Note: the PDK is modified. The flow below ran on IHP SG13G2 with a modified .lib file, in which the cells' delays, pin capacitances and power were randomly rescaled. The results are therefore not those of the original IHP SG13G2. The other PDK files (.lef, .gds, wire RC) are unchanged.

==> config.mk <==
export PLATFORM = ihp-sg13g2
export DESIGN_NAME = set_compare_unit
export DESIGN_NICKNAME = d
export VERILOG_FILES = /design/src/rtl/set_compare_unit.sv
export SDC_FILE = /design/constraint.sdc
export NUM_CORES = 1
export LEC_CHECK = 0
export ABC_AREA = 0
export BUFFER_PORTS_ARGS = -buffer_cell sg13g2_buf_4
export CORE_UTILIZATION = 41
export CTS_CLUSTER_SIZE = 5
export DETAILED_ROUTE_END_ITERATION = 6
export LIB_FILES = /design/modified/sg13g2_stdcell_typ_1p20V_25C.lib
export PLACE_DENSITY_LB_ADDON = 0.15
export SKIP_CTS_REPAIR_TIMING = 1
export SYNTH_ARGS = -nofsm -noshare
export SYNTH_HDL_FRONTEND = slang
export SYNTH_SLANG_ARGS = --single-unit
==> constraint.sdc <==
create_clock -name clk -period 1.2 [get_ports clk]
set_clock_uncertainty 0.05 [all_clocks]
set_input_delay 0.12 -clock clk [delete_from_list [all_inputs] [get_ports clk]]
set_output_delay 0.12 -clock clk [all_outputs]
set_load 0.01 [all_outputs]
==> src/rtl/set_compare_unit.sv <==
`default_nettype none
// ============================================================================
// Module      : set_compare_unit
// Description : Two-stage valid/ready set-on-compare unit (SLT/SLTU/SEQ/SNE/
//               SGE/SGEU). Optional saturating true-result counter is enabled
//               by defining SET_COMPARE_STATS_EN.
// Revision    : 1.0 - initial release
// ============================================================================
module set_compare_unit #(
  parameter int WIDTH     = 16,
  parameter int IMM_WIDTH = 6
) (
  input  logic                 clk,
  input  logic                 reset,
  input  logic                 in_valid,
  output logic                 in_ready,
  input  logic [WIDTH-1:0]     rs,
  input  logic [WIDTH-1:0]     rt,
  input  logic [IMM_WIDTH-1:0] immediate,
  input  logic                 use_imm,
  input  logic [2:0]           mode,
  output logic                 out_valid,
  input  logic                 out_ready,
  output logic [WIDTH-1:0]     result,
  output logic                 mode_err
`ifdef SET_COMPARE_STATS_EN
  ,
  output logic [15:0]          true_count
`endif
);

  localparam logic [2:0] c_mode_slt  = 3'b000;
  localparam logic [2:0] c_mode_sltu = 3'b001;
  localparam logic [2:0] c_mode_seq  = 3'b010;
  localparam logic [2:0] c_mode_sne  = 3'b011;
  localparam logic [2:0] c_mode_sge  = 3'b100;
  localparam logic [2:0] c_mode_sgeu = 3'b101;

  logic             r_s1_valid;
  logic [WIDTH-1:0] r_s1_a;
  logic [WIDTH-1:0] r_s1_b;
  logic [2:0]       r_s1_mode;
  logic             r_s2_valid;
  logic             r_res;
  logic             r_mode_err;

  logic             w_s2_adv;
  logic             w_s1_adv;
  logic             w_accept;
  logic [WIDTH-1:0] w_imm_ext;
  logic [WIDTH-1:0] w_b_sel;
  logic             w_lt_s;
  logic             w_lt_u;
  logic             w_eq;
  logic             w_bit;
  logic             w_err;

  // The immediate is sign-extended even for the unsigned compare modes.
  generate
    if (IMM_WIDTH < WIDTH) begin : g_imm_sext
      assign w_imm_ext = {{(WIDTH-IMM_WIDTH){immediate[IMM_WIDTH-1]}}, immediate};
    end else begin : g_imm_full
      assign w_imm_ext = immediate;
    end
  endgenerate

  assign w_b_sel  = use_imm ? w_imm_ext : rt;

  // in_ready is combinational from out_ready so a full pipe can drain and refill together.
  assign w_s2_adv = !r_s2_valid || out_ready;
  assign w_s1_adv = !r_s1_valid || w_s2_adv;
  assign in_ready = w_s1_adv && !reset;
  assign w_accept = in_valid && in_ready;

  assign w_lt_s = $signed(r_s1_a) < $signed(r_s1_b);
  assign w_lt_u = r_s1_a < r_s1_b;
  assign w_eq   = r_s1_a == r_s1_b;

  always_comb begin
    w_bit = 1'b0;
    w_err = 1'b0;
    case (r_s1_mode)
      c_mode_slt:  w_bit = w_lt_s;
      c_mode_sltu: w_bit = w_lt_u;
      c_mode_seq:  w_bit = w_eq;
      c_mode_sne:  w_bit = !w_eq;
      c_mode_sge:  w_bit = !w_lt_s;
      c_mode_sgeu: w_bit = !w_lt_u;
      default:     w_err = 1'b1;
    endcase
  end

  always_ff @(posedge clk) begin
    if (reset) begin
      r_s1_valid <= 1'b0;
      r_s1_a     <= '0;
      r_s1_b     <= '0;
      r_s1_mode  <= '0;
      r_s2_valid <= 1'b0;
      r_res      <= 1'b0;
      r_mode_err <= 1'b0;
    end else begin
      if (w_s1_adv) begin
        r_s1_valid <= w_accept;
        if (w_accept) begin
          r_s1_a    <= rs;
          r_s1_b    <= w_b_sel;
          r_s1_mode <= mode;
        end
      end
      if (w_s2_adv) begin
        r_s2_valid <= r_s1_valid;
        if (r_s1_valid) begin
          r_res      <= w_bit;
          r_mode_err <= w_err;
        end
      end
    end
  end

  assign out_valid = r_s2_valid;
  assign result    = {{(WIDTH-1){1'b0}}, r_res};
  assign mode_err  = r_mode_err;

`ifdef SET_COMPARE_STATS_EN
  logic [15:0] r_true_count;

  always_ff @(posedge clk) begin
    if (reset) begin
      r_true_count <= '0;
    end else if (r_s2_valid && out_ready && r_res && (r_true_count != 16'hFFFF)) begin
      r_true_count <= r_true_count + 16'd1;
    end
  end

  assign true_count = r_true_count;
`endif

endmodule
`default_nettype wire

==> ihp-sg13g2_excerpts/config.mk <==
# Excerpt of ihp-sg13g2/config.mk
# The design's config.mk overrides what is set with ?=.
export DONT_USE_CELLS += \
sg13g2_lgcp_1 \
sg13g2_sighold \
sg13g2_slgcp_1 \
sg13g2_dfrbp_2
export IO_PLACER_V ?= Metal2
export IO_PLACER_H ?= Metal3
export MIN_ROUTING_LAYER    ?= Metal2
export MAX_ROUTING_LAYER    ?= Metal5
==> ihp-sg13g2_excerpts/tech.lef <==
# Excerpt of ihp-sg13g2/lef/sg13g2_tech.lef
LAYER Metal1
  TYPE ROUTING ;
  DIRECTION HORIZONTAL ;
  PITCH 0.42 ;
  WIDTH 0.16 ;
END Metal1
LAYER Metal2
  TYPE ROUTING ;
  DIRECTION VERTICAL ;
  PITCH 0.48 ;
  WIDTH 0.20 ;
END Metal2
LAYER Metal3
  TYPE ROUTING ;
  DIRECTION HORIZONTAL ;
  PITCH 0.42 ;
  WIDTH 0.20 ;
END Metal3
LAYER Metal4
  TYPE ROUTING ;
  DIRECTION VERTICAL ;
  PITCH 0.48 ;
  WIDTH 0.20 ;
END Metal4
LAYER Metal5
  TYPE ROUTING ;
  DIRECTION HORIZONTAL ;
  PITCH 0.42 ;
  WIDTH 0.20 ;
END Metal5
# Excerpt of ihp-sg13g2/lef/sg13g2_stdcell.lef
SITE CoreSite
  CLASS CORE ;
  SIZE 0.48 BY 3.78 ;
END CoreSite
==> ihp-sg13g2_excerpts/setRC.tcl <==
# Excerpt of ihp-sg13g2/setRC.tcl
# Resistance in kohm and capacitance in pF, per um of wire. Final timing uses extracted values instead.
set_layer_rc -layer Metal2 -resistance 2.53519E-03 -capacitance 1.69121E-04
set_layer_rc -layer Metal3 -resistance 1.54329E-03 -capacitance 1.82832E-04
set_layer_rc -layer Metal4 -resistance 6.31424E-04 -capacitance 1.66454E-04
set_layer_rc -layer Metal5 -resistance 6.84051E-04 -capacitance 8.57431E-05
set_wire_rc -signal -resistance 2.07259E-03 -capacitance 1.73072E-04
set_wire_rc -clock -resistance 2.48603E-03 -capacitance 1.44812E-04
==> ihp-sg13g2_excerpts/modified/cells.lib <==
/* Modified .lib (not the original IHP SG13G2 values) */
/* An excerpt, not the whole library; the values are the modified ones that the flow read. It holds,
   for a selection of cell families, the type with the most total area after synthesis. Some cells
   of the worst setup path after layout are included. Delay tables are given for some arcs of that
   path, cut to the rows and columns near its slews and loads. Where several tables fit an arc's
   edges, the slowest sets its delay; tables that set no delay on this path are left out. The other
   tables are samples, cut to their first index points. Other cells, attributes and tables are
   omitted. */
/* /design/modified/sg13g2_stdcell_typ_1p20V_25C.lib (modified) */
library (sg13g2_stdcell_typ_1p20V_25C) {
  delay_model : table_lookup;
  capacitive_load_unit (1,pf);
  leakage_power_unit : "1pW";
  time_unit : "1ns";
  voltage_unit : "1V";
  nom_voltage : 1.2;
  power_lut_template (POWER_7x7ds1) {
    variable_1 : input_transition_time;
    variable_2 : total_output_net_capacitance;
  }
  lu_table_template (TIMING_DELAY_7x7ds1) {
    variable_1 : input_net_transition;
    variable_2 : total_output_net_capacitance;
  }
  power_lut_template (passive_POWER_7x1ds1) {
    variable_1 : input_transition_time;
  }
  cell (sg13g2_a21oi_1) {
    area : 9.072;
    cell_leakage_power : 72.1205;
    pin (Y) {
      direction : "output";
      function : "!((A1*A2)+B1)";
      timing () {
        related_pin : "B1";
        timing_sense : negative_unate;
        timing_type : combinational;
        when : "(A1 * !A2)";
        cell_fall (TIMING_DELAY_7x7ds1) {
          index_1 ("0.0186, 0.0966, 0.174");
          index_2 ("0.001, 0.0234, 0.039");
          values ( \
            "0.0142471, 0.047586, 0.0698112", \
            "0.028191, 0.0771347, 0.1013", \
            "0.0356111, 0.0992122, 0.127544" \
          );
        }
      }
    }
    pin (A1) {
      direction : "input";
      capacitance : 0.00304406;
      rise_capacitance : 0.00301578;
      fall_capacitance : 0.00307234;
    }
    pin (A2) {
      direction : "input";
      capacitance : 0.00307998;
      rise_capacitance : 0.00312678;
      fall_capacitance : 0.00303319;
    }
    pin (B1) {
      direction : "input";
      capacitance : 0.00290707;
      rise_capacitance : 0.00297829;
      fall_capacitance : 0.00283587;
    }
  }
  cell (sg13g2_and4_1) {
    area : 14.5152;
    cell_leakage_power : 57.7254;
    pin (X) {
      direction : "output";
      function : "(A*B*C*D)";
      timing () {
        related_pin : "A";
        timing_sense : positive_unate;
        timing_type : combinational;
        cell_rise (TIMING_DELAY_7x7ds1) {
          index_1 ("0.0186, 0.0966");
          index_2 ("0.001, 0.0234");
          values ( \
            "0.109232, 0.188784", \
            "0.138106, 0.218316" \
          );
        }
      }
    }
    pin (A) {
      direction : "input";
      capacitance : 0.00255935;
      rise_capacitance : 0.00254491;
      fall_capacitance : 0.00257379;
    }
    pin (B) {
      direction : "input";
      capacitance : 0.00269545;
      rise_capacitance : 0.00273268;
      fall_capacitance : 0.00265821;
    }
    pin (C) {
      direction : "input";
      capacitance : 0.00269049;
      rise_capacitance : 0.00273777;
      fall_capacitance : 0.0026432;
    }
    pin (D) {
      direction : "input";
      capacitance : 0.00269908;
      rise_capacitance : 0.00275656;
      fall_capacitance : 0.00264159;
    }
  }
  cell (sg13g2_buf_1) {
    area : 7.2576;
    cell_leakage_power : 60.6744;
    pin (X) {
      direction : "output";
      function : "A";
      timing () {
        related_pin : "A";
        timing_sense : positive_unate;
        timing_type : combinational;
        cell_rise (TIMING_DELAY_7x7ds1) {
          index_1 ("0.0186, 0.0966");
          index_2 ("0.001, 0.0234, 0.039");
          values ( \
            "0.0417488, 0.0968646, 0.133468", \
            "0.0696984, 0.125352, 0.162015" \
          );
        }
      }
    }
    pin (A) {
      direction : "input";
      capacitance : 0.00185598;
      rise_capacitance : 0.00188004;
      fall_capacitance : 0.00183192;
    }
  }
  cell (sg13g2_dfrbpq_1) {
    area : 48.9888;
    cell_leakage_power : 336.941;
    pin (Q) {
      direction : "output";
      function : "IQ";
    }
    pin (CLK) {
      direction : "input";
      capacitance : 0.00221574;
      rise_capacitance : 0.00237548;
      fall_capacitance : 0.00202938;
      internal_power () {
        rise_power (passive_POWER_7x1ds1) {
          index_1 ("0.0186, 0.0966");
          values ( \
            "0.00651761, 0.00628969" \
          );
        }
      }
    }
    pin (D) {
      direction : "input";
      capacitance : 0.0011357;
      rise_capacitance : 0.00112762;
      fall_capacitance : 0.00114378;
    }
    pin (RESET_B) {
      direction : "input";
      capacitance : 0.00406933;
      rise_capacitance : 0.00407727;
      fall_capacitance : 0.0040627;
    }
    ff (IQ,IQN) {
      clear : "RESET_B'";
      clocked_on : "CLK";
      next_state : "D";
    }
  }
  cell (sg13g2_dfrbpq_2) {
    area : 50.8032;
    pin (Q) {
      direction : "output";
      function : "IQ";
      timing () {
        related_pin : "CLK";
        timing_sense : non_unate;
        timing_type : rising_edge;
        cell_rise (TIMING_DELAY_7x7ds1) {
          index_1 ("0.0186, 0.0966");
          index_2 ("0.001, 0.0468");
          values ( \
            "0.182552, 0.260777", \
            "0.223481, 0.301696" \
          );
        }
      }
    }
    pin (CLK) {
      direction : "input";
      capacitance : 0.00222325;
      rise_capacitance : 0.00238326;
      fall_capacitance : 0.00203657;
    }
    pin (D) {
      direction : "input";
      capacitance : 0.00113862;
      rise_capacitance : 0.00113066;
      fall_capacitance : 0.00114659;
    }
    pin (RESET_B) {
      direction : "input";
      capacitance : 0.00410458;
      rise_capacitance : 0.00411286;
      fall_capacitance : 0.00409767;
    }
    ff (IQ,IQN) {
      clear : "RESET_B'";
      clocked_on : "CLK";
      next_state : "D";
    }
  }
  cell (sg13g2_inv_1) {
    area : 5.4432;
    cell_leakage_power : 38.432;
    pin (Y) {
      direction : "output";
      function : "!(A)";
      timing () {
        related_pin : "A";
        timing_sense : negative_unate;
        timing_type : combinational;
        cell_rise (TIMING_DELAY_7x7ds1) {
          index_1 ("0.0186, 0.0966, 0.174");
          index_2 ("0.001, 0.0234");
          values ( \
            "0.0176856, 0.0730113", \
            "0.0342567, 0.109546", \
            "0.042535, 0.138486" \
          );
        }
      }
    }
    pin (A) {
      direction : "input";
      capacitance : 0.00346961;
      rise_capacitance : 0.00353223;
      fall_capacitance : 0.00340701;
    }
  }
  cell (sg13g2_mux2_1) {
    area : 18.144;
    cell_leakage_power : 182.291;
    pin (X) {
      direction : "output";
      function : "(!S*A0)+(S*A1)";
      timing () {
        related_pin : "A0";
        timing_sense : positive_unate;
        timing_type : combinational;
        cell_rise (TIMING_DELAY_7x7ds1) {
          index_1 ("0.0186, 0.0966");
          index_2 ("0.001, 0.0234");
          values ( \
            "0.0715415, 0.135491", \
            "0.103701, 0.167952" \
          );
        }
      }
    }
    pin (A0) {
      direction : "input";
      capacitance : 0.00269713;
      rise_capacitance : 0.00273832;
      fall_capacitance : 0.00265594;
    }
    pin (A1) {
      direction : "input";
      capacitance : 0.00279807;
      rise_capacitance : 0.00283909;
      fall_capacitance : 0.00275705;
    }
    pin (S) {
      direction : "input";
      capacitance : 0.0048988;
      rise_capacitance : 0.00494369;
      fall_capacitance : 0.00485391;
    }
  }
  cell (sg13g2_nand2b_1) {
    area : 9.072;
    cell_leakage_power : 47.5887;
    pin (Y) {
      direction : "output";
      function : "!(!A_N*B)";
      internal_power () {
        related_pin : "B";
        rise_power (POWER_7x7ds1) {
          index_1 ("0.0186, 0.0966, 0.174");
          index_2 ("0.001, 0.0234");
          values ( \
            "0.00134447, 0.00144524", \
            "0.00124927, 0.00135843", \
            "0.00133507, 0.00131873" \
          );
        }
      }
    }
    pin (A_N) {
      direction : "input";
      capacitance : 0.00221976;
      rise_capacitance : 0.00224938;
      fall_capacitance : 0.00219014;
    }
    pin (B) {
      direction : "input";
      capacitance : 0.00299512;
      rise_capacitance : 0.00311227;
      fall_capacitance : 0.00287797;
    }
  }
  cell (sg13g2_nand2b_2) {
    area : 14.5152;
    pin (Y) {
      direction : "output";
      function : "!(!A_N*B)";
      timing () {
        related_pin : "A_N";
        timing_sense : positive_unate;
        timing_type : combinational;
        cell_rise (TIMING_DELAY_7x7ds1) {
          index_1 ("0.0186, 0.0966, 0.174");
          index_2 ("0.001, 0.0468");
          values ( \
            "0.0665424, 0.133505", \
            "0.105168, 0.172747", \
            "0.131263, 0.199951" \
          );
        }
      }
    }
    pin (A_N) {
      direction : "input";
      capacitance : 0.00217768;
      rise_capacitance : 0.00220977;
      fall_capacitance : 0.00214561;
    }
    pin (B) {
      direction : "input";
      capacitance : 0.0055595;
      rise_capacitance : 0.0056513;
      fall_capacitance : 0.00546771;
    }
  }
  cell (sg13g2_nand4_1) {
    area : 10.8864;
    pin (Y) {
      direction : "output";
      function : "!(A*B*C*D)";
      timing () {
        related_pin : "B";
        timing_sense : negative_unate;
        timing_type : combinational;
        cell_fall (TIMING_DELAY_7x7ds1) {
          index_1 ("0.0186, 0.0966, 0.174");
          index_2 ("0.001, 0.0234, 0.039");
          values ( \
            "0.0697987, 0.244214, 0.364101", \
            "0.0951624, 0.2756, 0.396076", \
            "0.113225, 0.305363, 0.426724" \
          );
        }
      }
    }
    pin (A) {
      direction : "input";
      capacitance : 0.00284232;
      rise_capacitance : 0.00287345;
      fall_capacitance : 0.00281118;
    }
    pin (B) {
      direction : "input";
      capacitance : 0.00298024;
      rise_capacitance : 0.00307591;
      fall_capacitance : 0.00288455;
    }
    pin (C) {
      direction : "input";
      capacitance : 0.00299878;
      rise_capacitance : 0.00310704;
      fall_capacitance : 0.00289052;
    }
    pin (D) {
      direction : "input";
      capacitance : 0.00296935;
      rise_capacitance : 0.00309006;
      fall_capacitance : 0.00284865;
    }
  }
  cell (sg13g2_nor2_1) {
    area : 7.2576;
    cell_leakage_power : 45.6079;
    pin (Y) {
      direction : "output";
      function : "!(A+B)";
    }
    pin (A) {
      direction : "input";
      capacitance : 0.00258458;
      rise_capacitance : 0.00256035;
      fall_capacitance : 0.0026088;
    }
    pin (B) {
      direction : "input";
      capacitance : 0.0024812;
      rise_capacitance : 0.00254385;
      fall_capacitance : 0.00241854;
    }
  }
  cell (sg13g2_nor4_2) {
    area : 21.7728;
    pin (Y) {
      direction : "output";
      function : "!(A+B+C+D)";
      timing () {
        related_pin : "D";
        timing_sense : negative_unate;
        timing_type : combinational;
        cell_rise (TIMING_DELAY_7x7ds1) {
          index_1 ("0.0966, 0.174");
          index_2 ("0.001, 0.0468, 0.078");
          values ( \
            "0.0666336, 0.281459, 0.424236", \
            "0.0803957, 0.302484, 0.445122" \
          );
        }
      }
    }
    pin (A) {
      direction : "input";
      capacitance : 0.00489505;
      rise_capacitance : 0.0048385;
      fall_capacitance : 0.00495159;
    }
    pin (B) {
      direction : "input";
      capacitance : 0.00485959;
      rise_capacitance : 0.00484484;
      fall_capacitance : 0.00487432;
    }
    pin (C) {
      direction : "input";
      capacitance : 0.00482125;
      rise_capacitance : 0.00484513;
      fall_capacitance : 0.00479737;
    }
    pin (D) {
      direction : "input";
      capacitance : 0.00470387;
      rise_capacitance : 0.00486088;
      fall_capacitance : 0.00454687;
    }
  }
  cell (sg13g2_o21ai_1) {
    area : 9.072;
    cell_leakage_power : 93.7136;
    pin (Y) {
      direction : "output";
      function : "!((A1+A2)*B1)";
      timing () {
        related_pin : "A2";
        timing_sense : negative_unate;
        timing_type : combinational;
        cell_rise (TIMING_DELAY_7x7ds1) {
          index_1 ("0.0186, 0.0966");
          index_2 ("0.001, 0.0234");
          values ( \
            "0.03626, 0.134146", \
            "0.0544964, 0.156235" \
          );
        }
      }
      internal_power () {
        related_pin : "B1";
        rise_power (POWER_7x7ds1) {
          index_1 ("0.0186, 0.0966, 0.174");
          index_2 ("0.001, 0.0234");
          values ( \
            "0.00126008, 0.0016422", \
            "0.00114597, 0.00146658", \
            "0.00125629, 0.00135895" \
          );
        }
      }
    }
    pin (A1) {
      direction : "input";
      capacitance : 0.00310183;
      rise_capacitance : 0.00318705;
      fall_capacitance : 0.00301661;
    }
    pin (A2) {
      direction : "input";
      capacitance : 0.00307335;
      rise_capacitance : 0.00324534;
      fall_capacitance : 0.00290137;
    }
    pin (B1) {
      direction : "input";
      capacitance : 0.00295286;
      rise_capacitance : 0.00303565;
      fall_capacitance : 0.00287007;
    }
  }
  cell (sg13g2_or2_1) {
    area : 9.072;
    cell_leakage_power : 58.5964;
    pin (X) {
      direction : "output";
      function : "(A+B)";
      timing () {
        related_pin : "A";
        timing_sense : positive_unate;
        timing_type : combinational;
        cell_rise (TIMING_DELAY_7x7ds1) {
          index_1 ("0.0186, 0.0966");
          index_2 ("0.001, 0.0234");
          values ( \
            "0.0360747, 0.0782982", \
            "0.0598595, 0.102418" \
          );
        }
      }
    }
    pin (A) {
      direction : "input";
      capacitance : 0.0029625;
      rise_capacitance : 0.00295116;
      fall_capacitance : 0.00297383;
    }
    pin (B) {
      direction : "input";
      capacitance : 0.00275654;
      rise_capacitance : 0.00281875;
      fall_capacitance : 0.00269432;
    }
  }
  cell (sg13g2_tiehi) {
    area : 7.2576;
    cell_leakage_power : 20.9038;
    pin (L_HI) {
      direction : "output";
      function : "1";
    }
  }
  cell (sg13g2_xnor2_1) {
    area : 14.5152;
    cell_leakage_power : 81.8021;
    pin (Y) {
      direction : "output";
      function : "!(A^B)";
      timing () {
        related_pin : "A";
        timing_sense : non_unate;
        timing_type : combinational;
        cell_rise (TIMING_DELAY_7x7ds1) {
          index_1 ("0.0186, 0.0966");
          index_2 ("0.001, 0.0234");
          values ( \
            "0.041885, 0.14354", \
            "0.0630921, 0.168309" \
          );
        }
      }
    }
    pin (A) {
      direction : "input";
      capacitance : 0.00657749;
      rise_capacitance : 0.00661633;
      fall_capacitance : 0.00653866;
    }
    pin (B) {
      direction : "input";
      capacitance : 0.00595332;
      rise_capacitance : 0.00597824;
      fall_capacitance : 0.0059284;
    }
  }
}
Results with the modified .lib:
### Use of the excerpt's cells after synthesis

Cells by type
* dfrbpq_1: number 39, total area 1910.6 um^2
* nand2b_1: number 46, total area 417.3 um^2
* o21ai_1: number 43, total area 390.1 um^2
* buf_1: number 31, total area 225.0 um^2
* a21oi_1: number 18, total area 163.3 um^2
* nor2_1: number 22, total area 159.7 um^2
* inv_1: number 15, total area 81.6 um^2
* nand4_1: number 6, total area 65.3 um^2
* nand2b_2: number 4, total area 58.1 um^2
* xnor2_1: number 4, total area 58.1 um^2
* and4_1: number 3, total area 43.5 um^2
* nor4_2: number 1, total area 21.8 um^2
* mux2_1: number 1, total area 18.1 um^2
* or2_1: number 1, total area 9.1 um^2
* tiehi: number 1, total area 7.3 um^2
* other types (13): number 95, total area 870.9 um^2
* total: number 330, total area 4499.7 um^2

### Slew, load and delay along the final worst setup path

Extracted parasitics: loads include the wires, and delays are computed at the effective capacitance, not at the whole load.

* path kind: register -> register
* launch clock arrival: 0.1760 ns

Arcs
* dfrbpq_2: pins CLK to Q, edges rise to rise, wire delay to the input 0.0000 ns, slew at the input 0.0317 ns, fanout 4, output load 0.0161 pF, arc delay 0.2151 ns, output arrival 0.3911 ns
* nand2b_2: pins A_N to Y, edges rise to rise, wire delay to the input 0.0003 ns, slew at the input 0.0497 ns, fanout 2, output load 0.0101 pF, arc delay 0.0953 ns, output arrival 0.4866 ns
* buf_1: pins A to X, edges rise to rise, wire delay to the input 0.0000 ns, slew at the input 0.0376 ns, fanout 1, output load 0.0071 pF, arc delay 0.0635 ns, output arrival 0.5502 ns
* nand4_1: pins B to Y, edges rise to fall, wire delay to the input 0.0001 ns, slew at the input 0.0321 ns, fanout 2, output load 0.0096 pF, arc delay 0.1416 ns, output arrival 0.6919 ns
* nor4_2: pins D to Y, edges fall to rise, wire delay to the input 0.0001 ns, slew at the input 0.1357 ns, fanout 2, output load 0.0117 pF, arc delay 0.1245 ns, output arrival 0.8165 ns
* nand4_1: pins B to Y, edges rise to fall, wire delay to the input 0.0002 ns, slew at the input 0.1266 ns, fanout 2, output load 0.0098 pF, arc delay 0.1752 ns, output arrival 0.9919 ns
* buf_1: pins A to X, edges fall to fall, wire delay to the input 0.0001 ns, slew at the input 0.1452 ns, fanout 1, output load 0.0052 pF, arc delay 0.0915 ns, output arrival 1.0834 ns
* o21ai_1: pins A2 to Y, edges fall to rise, wire delay to the input 0.0001 ns, slew at the input 0.0252 ns, fanout 1, output load 0.0032 pF, arc delay 0.0476 ns, output arrival 1.1311 ns
* a21oi_1: pins B1 to Y, edges rise to fall, wire delay to the input 0.0000 ns, slew at the input 0.0424 ns, fanout 1, output load 0.0034 pF, arc delay 0.0225 ns, output arrival 1.1536 ns
* o21ai_1: pins A2 to Y, edges fall to rise, wire delay to the input 0.0000 ns, slew at the input 0.0295 ns, fanout 1, output load 0.0028 pF, arc delay 0.0468 ns, output arrival 1.2004 ns

* arrival time: 1.2004 ns
* required time: 1.1989 ns
* slack: -0.0015 ns

Results with the modified .lib:
==> implementation parameters <==
Parameter                              Value

Status
  Outcome    finished with violations
  Failing checks    negative setup slack

Worst hold path
  Worst-case hold path end point    r_s1_valid$_SDFFE_PP0P_
  Min-Delay Path Class    in2reg
  Hold path cells    3
  Critical hold path startpoint    in_valid

Critical path
  Max Fanout on Critical Path    4
  Slack of the worst reg-to-reg path    -2 ps
  Critical path startpoint category    flop
  Kind of end point of the critical path    flop
  Crit path DAT    about 1200 ps
  Critical path required time    roughly 1200 ps
  Worst Path Class, Setup    reg2reg
  Critical R2R Launch    r_s1_a[14]$_SDFFE_PP0P_
  Critical register-to-register path endpoint    r_res$_SDFFE_PP0P_
  Number of cell instances on the worst register-to-register path    9

Cells and area
  Area of the multi-input gates    around 2300 µm²
  Highest-count cells in the layout ignoring fill and taps    sg13g2_buf_4 (58), sg13g2_nand2b_1 (43), sg13g2_o21ai_1 (43), sg13g2_buf_1 (43), sg13g2_tiehi (39)
  Fin area    a little under 6000 µm²
  Share of cells above drive strength 1    between 10% and 20%
  Antenna diode instance count    0
  Share of the core filled with cells in the final layout    55.5%
  Number of nets in the finished design    504
  Most common library cell in the layout ignoring fill and taps    sg13g2_buf_4
  Register area    1920 µm²
  Area growth, synth to finish    31.2%
  Filler cell count    approximately 640

Global route
  Wire length of the first global-routing pass    15,200 µm
  Maximum number of pins on one net before global-route repair    9
  Aggregate global routing overflow    0
  Aggregate global-route resource usage    under 10%
  Initial antenna violation count    0
  Via count of the first global-routing pass    2,454

Synthesis
  Post-Synthesis Cells    330
  Largest cells by area after synthesis    sg13g2_dfrbpq_1 (42%), sg13g2_nand2b_1 (9.3%), sg13g2_o21ai_1 (8.7%), sg13g2_nand2_1 (5.6%), sg13g2_buf_1 (5.0%)
  Synth Flop Type    sg13g2_dfrbpq_1
  Register bit count reported by yosys    39
  Cell area after synthesis    4500 µm²
  Number of unique standard cell types used by synthesis    28
  Multiplexer fraction of the synthesized cell area    less than 1%
  Largest family of logic cells by synthesized area    simple AND/OR/NAND/NOR gates
  Synthesized-area fraction occupied by and/or/nand/nor cells    32.3%
  Dominant cell type by area after synthesis    sg13g2_dfrbpq_1
  Syn. warnings    1
  Per-instance average area after synthesis    13.6 µm²
  Xor/xnor share of the synthesized area    1.61%
  Synthesized-area fraction occupied by ao, oa, aoi and oai cells    between 15 and 20%
  Seq/Total Area, Yosys    42.5%
  Portion of synthesized cell area occupied by the leading cell type    42.5%

CTS
  TritonCTS clock tree    built
  Depth of the CTS H-tree    3
  Root Buffer Master    sg13g2_buf_4
  Clock Path Buffers    2
  Clock insertion delay at the later pin of the skew report    180 ps
  Clock buffers created by TritonCTS    9
  Clock transition at the registers of the reported paths    30 ps
  # clock sinks    39

Power
  Cell Pwr Density    347 nW/µm²
  Clk pwr share    22.6%
  Switching share of power    27.3%
  NetSw    around 0.00056 W
  Portion of total power attributed to combinational logic    21.1%
  Seq pwr share    56.2%
  Static leakage power    131 nW
  VDD IR-drop max    5870 µV
  Internal power contribution    about 0.0015 W

Timing
  Worst-margin pin slew    145 ps
  Fmax    832 MHz
  Slew margin rel.    approximately 94%
  Pins over their fanout limit    0
  Slack of the critical path    -1.52 ps
  Final Cycle Share    100%
  Final number of hold-violating endpoints    0
  Number of pins with negative max-slew slack in the final report    0
  Final setup viols    1
  Minimum clock period after layout    1200 ps
  Unrepaired setup endpoints after global routing    yes

Floorplan
  Core region area    10,600 µm²
  Number of tap cells added at floorplan    0
  Starting density of the core    42.3%
  # rows    27
  IO Pins    65
  Total Die Area    19,500 µm²
  Die height    140 µm
  Chip Width    ~140 µm

Drt
  Total wire length    9390 µm
  Detail-routed via count per cell    5.23
  Initial drt markers    154
  Number of vias after detailed routing    2,388
  DRC errors left    0
  Antenna-violating nets left    0
  Pre-antenna DRT Iters    4
  Per-cell routed wire length    roughly 20 µm

Place
  Gp weighted congestion    0.523
  DP Wirelength    ~7700 µm
  Post-placement cell area    around 5600 µm²
  Port Buffers    49

Flow run
  Maximum Capacitance Violations    0
-- flip-flops by register name, indices dropped and copies added (netlist names) --
signal      count
r_s1_b         16
r_res           1
r_s1_mode       3
mode_err        1
out_valid       1
r_s1_valid      1
r_s1_a         16
-- power groups by stage --
stage	registers, W	clock network (W)	logic (W)
after floorplan	0.00114	0	0.000268
after global routing	0.00116	0.000557	0.000495
final	0.00115	0.000462	0.000432
after detailed placement	0.00116	0	0.000414
after CTS	0.00115	0.000488	0.000416
after global placement	0.00116	0	0.000406
-- stage by stage --
step / power (W) / TNS [ps] / setup WS [ps] / cells / hold slack [ps]
floorplan: 0.00141 / 0 / 85.1 / 382 / 144
global placement: 0.00156 / 0 / 5.59 / 439 / 185
detailed placement: 0.00157 / -17.0 / -17.0 / 439 / 185
CTS: 0.00205 / -32.6 / -32.6 / 449 / -8.68
global route: 0.00221 / -49.7 / -49.7 / 457 / 1.47
finish: 0.00205 / -1.52 / -1.52 / 457 / 18.5
-- cell usage after synthesis, drive strengths merged, types with 3 or more instances --
library cell	count
xnor2	4
inv	15
a221oi	7
nand4	6
a21oi	18
nand2b	50
dfrbpq	39
nor2	22
a21o	3
nor3	5
nand3b	3
nand3	17
and2	3
and4	4
nor2b	16
buf	33
o21ai	43
nand2	35
-- worst max-delay path: stages, from the launching register on --
cell and delay [ps]:
sg13g2_dfrbpq_2 220, sg13g2_nand2b_2 100, sg13g2_buf_1 60, sg13g2_nand4_1 140
sg13g2_nor4_2 120, sg13g2_nand4_1 180, sg13g2_buf_1 90, sg13g2_o21ai_1 50
sg13g2_a21oi_1 20, sg13g2_o21ai_1 50
-- area by class of cell --
cell class / instances / area share [%]
multi-input combinational: 241 / 38.4
sequential: 39 / 32.6
timing repair buffer: 98 / 18.6
tie: 54 / 6.64
clock buffer: 10 / 2.37
inverter: 15 / 1.38
-- metal layers --
layer   vias up  global-route usage (%)  wire, µm
Metal5        -                       0         0
Metal4        0                   0.168       315
Metal3       50                    10.5      3860
Metal2     1011                    17.9      5220
Metal1     1327                       -         -
-- how the worst max path moves through the flow --
stage / from / end / slack (ps)
after CTS: r_s1_a[13]$_SDFFE_PP0P_ / r_res$_SDFFE_PP0P_ / -30
after detailed placement: r_s1_a[13]$_SDFFE_PP0P_ / r_res$_SDFFE_PP0P_ / -20
after global placement: r_s1_a[13]$_SDFFE_PP0P_ / r_res$_SDFFE_PP0P_ / 6
after global routing: r_s1_a[14]$_SDFFE_PP0P_ / r_res$_SDFFE_PP0P_ / -50
final: r_s1_a[14]$_SDFFE_PP0P_ / r_res$_SDFFE_PP0P_ / -2
after floorplan: r_s1_a[14]$_SDFFE_PP0P_ / r_res$_SDFFE_PP0P_ / 90
-- cell families (layout without fill, tap and decap cells) --
family,count (synthesis),after routing
AND/OR/NAND/NOR,163,163
AO/OA/AOI/OAI,72,72
buffers and inverters,48,123
flip-flops,39,39
XOR/XNOR,5,5
other,2,54
multiplexers,1,1
No activity file was read; power rests on OpenSTA's default activity.
